[src/rtl/uart_rx_deframer.sv]
// 8N1 UART receive deframer: oversampled start detection, mid-bit sampling,
// and a one-byte holding register with ready / framing-error / overrun status.
module uart_rx_deframer #(
  parameter int unsigned OVERSAMPLE = 16
) (
  input  logic       clk,
  input  logic       rst_n,
  input  logic       clr,
  input  logic       baud_tick,
  input  logic       rx,
  input  logic       rd_en,
  output logic [7:0] rx_data,
  output logic       rx_ready,
  output logic       rx_ferr,
  output logic       rx_ovr,
  output logic       rx_busy,
  output logic [2:0] dbg_state
);

  localparam int unsigned TW = $clog2(OVERSAMPLE);
  localparam logic [TW-1:0] T_MID = TW'(OVERSAMPLE / 2 - 1);
  localparam logic [TW-1:0] T_END = TW'(OVERSAMPLE - 1);

  typedef enum logic [2:0] {
    S_IDLE  = 3'd0,
    S_START = 3'd1,
    S_DATA  = 3'd2,
    S_STOP  = 3'd3,
    S_BREAK = 3'd4
  } state_t;

  state_t        state;
  logic [TW-1:0] tcnt;
  logic [2:0]    bcnt;
  logic [7:0]    sh;
  logic          rx_m;
  logic          rx_s;
  logic          stop_tick;
  logic          accept;

  // Host handshake: rx_ready is the valid for rx_data; a one-cycle rd_en is
  // the acknowledge. A byte finishing in the same cycle as rd_en replaces the
  // acknowledged one, so rx_ready stays high across that edge.
  assign stop_tick = baud_tick && (state == S_STOP) && (tcnt == T_END);
  assign accept    = !rx_ready || rd_en;
  assign dbg_state = state;

  always_ff @(posedge clk or negedge rst_n) begin
    if (!rst_n) begin
      rx_m <= 1'b1;
      rx_s <= 1'b1;
    end else begin
      rx_m <= rx;
      rx_s <= rx_m;
    end
  end

  always_ff @(posedge clk or negedge rst_n) begin
    if (!rst_n) begin
      state    <= S_IDLE;
      tcnt     <= '0;
      bcnt     <= '0;
      sh       <= '0;
      rx_data  <= '0;
      rx_ready <= 1'b0;
      rx_ferr  <= 1'b0;
      rx_ovr   <= 1'b0;
      rx_busy  <= 1'b0;
    end else if (clr) begin
      state    <= S_IDLE;
      tcnt     <= '0;
      bcnt     <= '0;
      rx_ready <= 1'b0;
      rx_ferr  <= 1'b0;
      rx_ovr   <= 1'b0;
      rx_busy  <= 1'b0;
    end else begin
      if (stop_tick) begin
        if (accept) begin
          rx_data  <= sh;
          rx_ready <= 1'b1;
          rx_ferr  <= ~rx_s;
          rx_ovr   <= 1'b0;
        end else begin
          rx_ovr <= 1'b1;
        end
      end else if (rd_en) begin
        rx_ready <= 1'b0;
        rx_ferr  <= 1'b0;
        rx_ovr   <= 1'b0;
      end

      if (baud_tick) begin
        case (state)
          S_IDLE: begin
            if (!rx_s) begin
              state   <= S_START;
              tcnt    <= '0;
              rx_busy <= 1'b1;
            end
          end
          S_START: begin
            if (tcnt == T_MID) begin
              tcnt <= '0;
              if (rx_s) begin
                state   <= S_IDLE;
                rx_busy <= 1'b0;
              end else begin
                state <= S_DATA;
                bcnt  <= '0;
              end
            end else begin
              tcnt <= tcnt + TW'(1);
            end
          end
          S_DATA: begin
            if (tcnt == T_END) begin
              tcnt <= '0;
              sh   <= {rx_s, sh[7:1]};
              if (bcnt == 3'd7) begin
                state <= S_STOP;
                bcnt  <= '0;
              end else begin
                bcnt <= bcnt + 3'd1;
              end
            end else begin
              tcnt <= tcnt + TW'(1);
            end
          end
          S_STOP: begin
            if (tcnt == T_END) begin
              tcnt <= '0;
              // A low stop bit parks in BREAK so a held-low line cannot re-trigger.
              if (rx_s) begin
                state   <= S_IDLE;
                rx_busy <= 1'b0;
              end else begin
                state <= S_BREAK;
              end
            end else begin
              tcnt <= tcnt + TW'(1);
            end
          end
          S_BREAK: begin
            if (rx_s) begin
              state   <= S_IDLE;
              rx_busy <= 1'b0;
            end
          end
          default: begin
            state   <= S_IDLE;
            tcnt    <= '0;
            bcnt    <= '0;
            rx_busy <= 1'b0;
          end
        endcase
      end
    end
  end

endmodule

[config.mk]
export PLATFORM = ihp-sg13g2
export DESIGN_NAME = uart_rx_deframer
export DESIGN_NICKNAME = d
export VERILOG_FILES = /design/src/rtl/uart_rx_deframer.sv
export SDC_FILE = /design/constraint.sdc
export NUM_CORES = 1
export LEC_CHECK = 0
export ABC_CLOCK_PERIOD_IN_PS = 3200
export BUFFER_PORTS_ARGS = -buffer_cell sg13g2_buf_2
export CORE_UTILIZATION = 43
export CTS_CLUSTER_SIZE = 8
export DETAILED_ROUTE_END_ITERATION = 8
export MAX_ROUTING_LAYER = Metal4
export SLEW_MARGIN = 20
export SYNTH_ARGS = -nofsm -noshare
export SYNTH_HDL_FRONTEND = slang
export SYNTH_SLANG_ARGS = --single-unit
[constraint.sdc]
create_clock -name clk -period 3.2 [get_ports clk]
set_input_delay 0.96 -clock clk [delete_from_list [all_inputs] [get_ports clk]]
set_output_delay 0.96 -clock clk [all_outputs]
set_load 0.05 [all_outputs]
==> metrics, run 1 <==
run status=complete, no violations; maximum buffer depth of the clock tree=2; syn nets=154; CTS sink cnt=32; first-pass GRT wire length=around 7.4 mm; clock buffer count from CTS=9; antenna-violating nets left=0; share of total power in combinational logic=5.1%; die footprint=0.0134 mm²; DRT Pass-1 Iters=4; class of the most critical hold timing path=flip-flop to flip-flop; total setup violations reported at the end of the flow=0; number of vias per cell after detailed routing=6.49; number of violations reported at the end of detailed-routing iteration 0=98; Max-Slew Margin vs Limit=between 80% and 90%; setup clock skew after layout=0.00674 ns; All-Layer GR Usage=7.01%; count of unresolved DRC violations after routing=0; maximum capacitance violations=0; # IOs=21; die boundary height=116 µm; RSZ-0062 raised after global routing=false; largest area contributor in the synthesized netlist=sg13g2_dfrbpq_1; startpoint types=input port; overall overflow remaining after global route=0; Cell Area, Synth=about 0.0028 mm²; gpl congestion=0.592; half-perimeter wire length after placement=3.39 mm; standard cell core area=0.00636 mm²; routed wl Metal3=2.19 mm; setup ws final=between 1 and 1.5 ns; top cells by area in the synthesized netlist=sg13g2_dfrbpq_1 (56%), sg13g2_mux2_1 (11%), sg13g2_o21ai_1 (4.8%); Post-Place Setup Slack=between 1 and 1.5 ns; final cell count without fillers=182; fraction of power spent switching nets=around 15%; Worst EP required=3.30 ns; number of slew-limit violations in the final report=0; routed wire length on Metal4=between 100 and 150 µm; post-route core utilization=between 40% and 50%; most instantiated library cell after synthesis=sg13g2_dfrbpq_1; Syn-to-layout area delta=11.4%; Post-CTS Setup Repair Bufs=0; Leakage=0.215 µW; clock network power share=24.5%; worst ir drop on vdd=0.00169 V; Worst Path Arrival=2.01 ns; largest net degree at the start of global routing=9; final net count=190; top-area cell type share of the netlist area=55.7%; instance count along the most critical hold path=0; max-fanout violation count=0; CTS H-Tree Depth=3; wire length per cell after detailed routing=between 20 and 25 µm; number of global-route vias before repair=1,184; cell count after synthesis=about 150; max layer used=Metal4; TritonCTS clock tree=built; Worst Path Max Fanout=8; Metal2 wire length=2.24 mm; yosys warns=1; layout cell share with drive strength beyond 1=between 10% and 20%; number of tap instances=0; width of the die=116 µm; flip-flop and latch count after synthesis=32; Net Switching=120 µW; initial antenna violation count=0; Final Hold Fails=0; clock period minus final worst setup slack=1.91 ns; Hold-fix buffers, CTS=0; initial cell density of the core=44.2%; Worst Reg-to-Reg Cells=5; quantity of I/O buffers inserted on ports=20; power density cells=around 250 mW/mm²; post-synthesis area per instance=19.0 µm²; Internal=661 µW; achievable clock frequency=about 0.52 GHz; post-cts sizing count=0; type of destination of the critical path=flip-flop; clock latency on the worst-skew pair=0.22 ns; antenna cell count=0; number of rows created at floorplan=21; clock slew at reported path FFs=0.03 ns; Top FF cell, synth=sg13g2_dfrbpq_1; final cycle utilization of the critical path=59.6%; final total negative setup slack=0 ns; cell types with the highest counts after synthesis=sg13g2_dfrbpq_1 (32), sg13g2_mux2_1 (17), sg13g2_o21ai_1 (15); total length of routed wires=4.53 mm; part of the power in registers=70.4%; part of the Yosys area used for sequential elements=55.7%; root buf cell=sg13g2_buf_4; library cells used by synthesis=29; critical path start-end classification=input port to flip-flop; number of filler instances in the final layout=372; placed cell count=173; DR vias=1,182; actual transition at the worst max-transition pin=roughly 0.38 ns; total design power=782 µW
==> layer usage <==
layer	track usage, %	up-vias
Metal1	-	615
Metal4	0	0
Metal5	-	-
Metal2	12.6	544
Metal3	8.07	23
==> metrics by stage <==
stage	hold WS, ns	area [µm²]
final	0.198	3130
after CTS	0.199	3130
after detailed placement	0.190	3000
after global routing	0.202	3130
after global placement	0.187	3000
after floorplan	0.184	2810
==> cell usage in the layout (no fill, tap or decap) <==
cell | netlist | final
sg13g2_nor2_1 | 11 | 11
sg13g2_buf_2 | 2 | 20
sg13g2_dfrbpq_1 | 32 | 32
sg13g2_nand2_1 | 7 | 7
sg13g2_o21ai_1 | 15 | 15
sg13g2_nor4_1 | 3 | 3
sg13g2_buf_1 | 2 | 11
sg13g2_xor2_1 | 1 | 1
sg13g2_or4_1 | 3 | 3
sg13g2_a22oi_1 | 1 | 1
sg13g2_xnor2_1 | 2 | 2
sg13g2_nand3b_1 | 1 | 1
sg13g2_a21o_1 | 3 | 3
sg13g2_or2_1 | 2 | 2
sg13g2_buf_4 | 1 | 9
sg13g2_and2_1 | 3 | 3
sg13g2_a21oi_1 | 7 | 7
sg13g2_nor2b_1 | 1 | 1
sg13g2_nand3_1 | 4 | 4
sg13g2_nand2b_1 | 3 | 3
sg13g2_inv_1 | 9 | 9
sg13g2_mux2_1 | 17 | 17
sg13g2_nor2_2 | 3 | 3
sg13g2_nand2_2 | 1 | 1
sg13g2_nor3_2 | 1 | 1
sg13g2_nor3_1 | 3 | 3
sg13g2_or3_1 | 1 | 1
sg13g2_nand4_1 | 8 | 8
==> worst max-delay path, stage by stage <==
cell            delay, ns
sg13g2_buf_2         0.06
sg13g2_buf_1         0.15
sg13g2_nor2_2        0.18
sg13g2_nand2_1       0.10
sg13g2_nor3_2        0.31
sg13g2_mux2_1        0.24
==> flip-flops by register name, indices dropped and copies added, names as in the netlist <==
signal / cells
rx_data: 8
sh: 8
tcnt: 4
bcnt: 3
dbg_state: 3
rx_busy: 1
rx_ferr: 1
rx_m: 1
rx_ovr: 1
rx_ready: 1
rx_s: 1
==> layout make-up <==
class	count	area (µm²)	area share, %
clock buffers	9	131	4.17
inverters	9	49.0	1.56
multi-input cells	101	1120	35.9
flip-flops and latches	32	1570	50.0
repair buffers	31	261	8.34
==> power by group through the flow <==
stage          clock [µW]  sequential (µW)  combinational (µW)
2_1_floorplan           0              561                21.3
3_3_place_gp            0              556                38.4
3_5_place_dp            0              556                39.4
4_1_cts               197              550                39.5
5_1_grt               213              551                43.9
6_report              191              551                39.6
==> worst paths after layout <==
path | end | slack [ns] | start
min in group asynchronous | sh[6] | 0.95 | rst_n
max | rx_data[6] | 1.29 | clr
min | rx_s | 0.20 | rx_m
min reg2reg | rx_s | 0.20 | rx_m
max reg2reg | sh[2] | 1.71 | tcnt[0]
max in group asynchronous | rx_ovr | 1.60 | rst_n
==> kinds of logic after synthesis <==
family / Yosys count / synth area share (%)
AND/OR/NAND/NOR: 55 / 18.6
flip-flops: 32 / 55.7
AO/OA/AOI/OAI: 26 / 8.84
multiplexers: 17 / 11.0
buffers and inverters: 15 / 4.26
XOR/XNOR: 3 / 1.55
Power figures use the tool's default switching activity.
==> inputs of run 2 (changes only) <==
- ABC_CLOCK_PERIOD_IN_PS: 3200 -> 1800
- clock period: 3.2 -> 1.8 ns (I/O delays scaled with it)
==> metrics, run 2 (same netlist as run 1, synthesis figures left out) <==
gpl congestion=0.587; hold endpoint=rx_s; placed cell count=173; run status=complete, no violations; TritonCTS clock tree=built; post-route core utilization=49.4%; total length of routed wires=4.30 mm; largest net degree at the start of global routing=9; commonest cells after routing, fill and taps aside=sg13g2_dfrbpq_1 (32), sg13g2_buf_2 (22), sg13g2_mux2_1 (17); number of vias per cell after detailed routing=approximately 6.5; Final Hold Fails=0; Worst Reg-to-Reg Cells=6; maximum capacitance violations=0; type of destination of the critical path=flip-flop; layout cell share with drive strength beyond 1=20.3%; part of the power in registers=70.9%; startpoint types=input port; All-Layer GR Usage=6.71%; critical path start-end classification=input port to flip-flop; die footprint=between 0.01 and 0.015 mm²; number of global-route vias before repair=1,204; Syn-to-layout area delta=11.8%; post-cts sizing count=0; overall overflow remaining after global route=0; maximum buffer depth of the clock tree=2; slack of the worst reg-to-reg path=0.40 ns; width of the die=between 100 and 150 µm; power density cells=about 440 mW/mm²; standard cell core area=between 0.006 and 0.007 mm²; die boundary height=between 100 and 150 µm; max-fanout violation count=0; Reg-to-Reg Start=dbg_state[2]; RSZ-0062 raised after global routing=false; Leakage=0.216 µW; initial antenna violation count=0; CTS H-Tree Depth=3; achievable clock frequency=0.684 GHz; actual transition at the worst max-transition pin=0.378 ns; total setup violations reported at the end of the flow=0; registers with the most flip-flops=rx_data x8, sh x8, tcnt x4; routed wire length on Metal4=150 µm; number of tap instances=0; final cell count without fillers=182; quantity of I/O buffers inserted on ports=20; number of rows created at floorplan=21; share of total power in combinational logic=5.1%; clock buffer count from CTS=9; number of violations reported at the end of detailed-routing iteration 0=66; DR vias=1,177; routed wl Metal3=1.94 mm; antenna-violating nets left=0; clock period minus final worst setup slack=1.46 ns; CTS sink cnt=32; final total negative setup slack=0 ns; class of the most critical hold timing path=flip-flop to flip-flop; clock latency on the worst-skew pair=0.22 ns; Worst Path Max Fanout=8; Worst Path Arrival=1.56 ns; FF-to-FF End=dbg_state[0]; count of unresolved DRC violations after routing=0; antenna cell count=0; final cycle utilization of the critical path=81.2%; instance count along the most critical hold path=0; worst ir drop on vdd=0.00246 V; Worst Min Path Start=rx_m; Net Switching=about 200 µW; root buf cell=sg13g2_buf_4; most common cell after layout, fill and taps aside=sg13g2_dfrbpq_1; first-pass GRT wire length=~7 mm; Hold-fix buffers, CTS=0; initial cell density of the core=44.2%; number of slew-limit violations in the final report=0; Post-CTS Setup Repair Bufs=0; Metal2 wire length=2.21 mm; Max-Slew Margin vs Limit=84.9%; clock network power share=24.0%; fraction of power spent switching nets=14.8%; clock slew at reported path FFs=0.04 ns; setup clock skew after layout=0.00551 ns; Worst Hold Margin=0.195 ns; Worst setup startpoint=clr; wire length per cell after detailed routing=23.6 µm; Worst EP required=roughly 1.9 ns; DRT Pass-1 Iters=4; half-perimeter wire length after placement=3.33 mm; # IOs=21; Internal=between 1000 and 1500 µW; final net count=190
==> run 2: changes by cell type in the layout (fill, tap and decap cells not counted) <==
cell          change
sg13g2_buf_1      -3
sg13g2_buf_2      +2
sg13g2_buf_4      +1
==> run 2: metrics by stage <==
stage               cell area, µm²  total power [µW]  worst slack [ns]
finish                        3140              1380             0.338
global route                  3140              1430             0.250
CTS                           3140              1390             0.368
detailed placement            3010              1060             0.156
global placement              3010              1060             0.164
floorplan                     2810              1030             0.369
==> run 2: how the worst max path moves through the flow <==
stage	to	slack, ns	cells after the start
3_3_place_gp	dbg_state[0]	0.16	7
3_5_place_dp	dbg_state[0]	0.16	7
6_report	dbg_state[0]	0.34	7
5_1_grt	dbg_state[0]	0.25	7
2_1_floorplan	sh[1]	0.37	6
4_1_cts	dbg_state[1]	0.37	2
==> run 2: per-layer routing <==
metal,global-route usage [%],part of all wire [%]
Metal2,11.9,51
Metal3,7.73,45
Metal4,0.176,3.5
Metal5,-,0
==> run 2: power groups by stage <==
stage                     clock network [µW]  registers, µW  logic [µW]
final                                    332            979        70.1
after global placement                     0            988        69.5
after CTS                                341            979        70.3
after floorplan                            0            997        37.9
after detailed placement                   0            989        69.8
after global routing                     368            979        78.6
==> run 2: layout make-up <==
type	instances	area, µm²
timing repair buffer	31	272
multi-input combinational	101	1120
sequential	32	1570
inverter	9	49.0
fill	368	3220
clock buffer	9	131
==> run 2: worst max-delay path: stages <==
cell and delay, ns:
sg13g2_buf_2 0.06, sg13g2_buf_1 0.15, sg13g2_nor2_2 0.17, sg13g2_nand4_1 0.14, sg13g2_o21ai_1 0.20, sg13g2_nor4_1 0.14, sg13g2_or3_1 0.17
==> inputs of run 3 (changes only) <==
- ABC_CLOCK_PERIOD_IN_PS: 1800 -> 1500
- clock period: 1.8 -> 1.5 ns (I/O delays scaled with it)
==> metrics, run 3 (same netlist as run 1, synthesis figures left out) <==
maximum capacitance violations=0; part of the power in registers=70.5%; critical path start-end classification=flip-flop to primary output; DRT Pass-1 Iters=4; clock latency on the worst-skew pair=0.21 ns; delay contributed by the slowest stage of the critical path=0.23 ns; CTS sink cnt=32; Final Hold Fails=0; number of vias per cell after detailed routing=roughly 6.5; final cycle utilization of the critical path=93.4%; number of tap instances=0; initial antenna violation count=0; clock slew at reported path FFs=0.04 ns; most common cell after layout, fill and taps aside=sg13g2_dfrbpq_1; routed wire length on Metal4=138 µm; width of the die=roughly 120 µm; count of unresolved DRC violations after routing=0; number of global-route vias before repair=1,269; RSZ-0062 raised after global routing=false; Worst EP required=between 1 and 1.5 ns; total setup violations reported at the end of the flow=0; All-Layer GR Usage=under 10%; cell with the largest stage delay on the worst path=sg13g2_dfrbpq_1; routed wl Metal3=1.97 mm; type of destination of the critical path=primary output; run status=complete, no violations; die footprint=0.0134 mm²; power density cells=between 500 and 600 mW/mm²; quantity of I/O buffers inserted on ports=20; post-route cell area=about 0.0032 mm²; startpoint types=flip-flop; standard cell core area=0.00636 mm²; Leakage=0.212 µW; actual transition at the worst max-transition pin=0.263 ns; post-route core utilization=50.1%; final total negative setup slack=0 ns; antenna-violating nets left=0; half-perimeter wire length after placement=between 3 and 4 mm; layout cell share with drive strength beyond 1=18.5%; die boundary height=roughly 120 µm; registers with the most flip-flops=rx_data x8, sh x8, tcnt x4; Net Switching=between 200 and 300 µW; Post-CTS Setup Repair Bufs=0; Worst Path Arrival=0.95 ns; Max-Slew Margin vs Limit=89.5%; clock period minus final worst setup slack=around 1.4 ns; clock network power share=between 20% and 30%; cell area after placement=0.00306 mm²; # IOs=21; number of slew-limit violations in the final report=0; post-cts sizing count=0; achievable clock frequency=0.714 GHz; maximum buffer depth of the clock tree=2; ordered list of cells on the worst path=buf_1 > buf_1 > buf_2; final net count=a little under 200; max-fanout violation count=0; overall overflow remaining after global route=0; antenna cell count=0; commonest cells after routing, fill and taps aside=sg13g2_dfrbpq_1 (32), sg13g2_buf_2 (21), sg13g2_mux2_1 (17), sg13g2_buf_1 (17), sg13g2_o21ai_1 (15); Worst Path Max Fanout=6; initial cell density of the core=about 44%; TritonCTS clock tree=built; class of the most critical hold timing path=flip-flop to flip-flop; Metal2 wire length=2.54 mm; number of violations reported at the end of detailed-routing iteration 0=80; CTS H-Tree Depth=3; clock buffer count from CTS=9; total length of routed wires=roughly 4.6 mm; total design power=1670 µW; cell repeated most along the worst path=sg13g2_buf_1; fraction of power spent switching nets=15.3%; Hold-fix buffers, CTS=0; root buf cell=sg13g2_buf_4; share of total power in combinational logic=5.2%; largest net degree at the start of global routing=9; Syn-to-layout area delta=13.3%; DR vias=1,231; first-pass GRT wire length=7.83 mm; setup clock skew after layout=around 0.0037 ns; Internal=1410 µW; Worst Hold Margin=a little under 0.2 ns; slack of the worst reg-to-reg path=0.27 ns; number of rows created at floorplan=21; gpl congestion=~0.58; worst ir drop on vdd=0.00610 V; wire length per cell after detailed routing=around 25 µm
[run 3: changes by cell type in the layout (fill, tap and decap cells not counted)]
cell | previous run | this run
sg13g2_buf_1 | 8 | 17
sg13g2_buf_2 | 22 | 21
sg13g2_buf_4 | 10 | 9
[run 3: per-stage QoR]
step                setup WS (ns)  instances
global placement           0.0942        180
global route               0.0418        189
floorplan                   0.159        148
detailed placement         0.0214        180
finish                     0.0985        189
CTS                        0.0969        189
[run 3: per-layer routing]
layer	vias to the layer above	GRT usage (%)	part of all wire, %
Metal1	630	-	-
Metal3	24	7.39	42
Metal2	577	13.9	55
Metal5	-	-	0
Metal4	0	0	3.0
[run 3: power by group through the flow]
stage	Sequential [µW]	Clock (µW)	Combinational, µW
2_1_floorplan	1200	0	45.5
3_3_place_gp	1190	0	84.7
3_5_place_dp	1190	0	85.9
4_1_cts	1170	417	86.5
5_1_grt	1170	451	95.7
6_report	1170	406	86.2
[run 3: path summary, 6_finish.rpt]
| check | to | depth (start not counted) | start |
|---|---|---|---|
| max in group asynchronous | tcnt[2] | 2 | rst_n |
| setup / recovery | dbg_state[1] | 3 | dbg_state[1] |
| hold reg to reg | rx_s | 0 | rx_m |
| hold / removal | rx_s | 0 | rx_m |
| setup reg to reg | dbg_state[1] | 6 | dbg_state[0] |
| min in group asynchronous | rx_m | 1 | rst_n |
[run 3: critical path, delay by kind of cell (launching register included)]
family | cells | cell delay (ns)
buf+inv | 3 | 0.51
flops | 1 | 0.23
[run 3: final cells by class]
class                      count  area, µm²
fill                         366       3180
sequential                    32       1570
multi-input combinational    101       1120
timing repair buffer          38        314
clock buffer                   9        131
inverter                       9       49.0
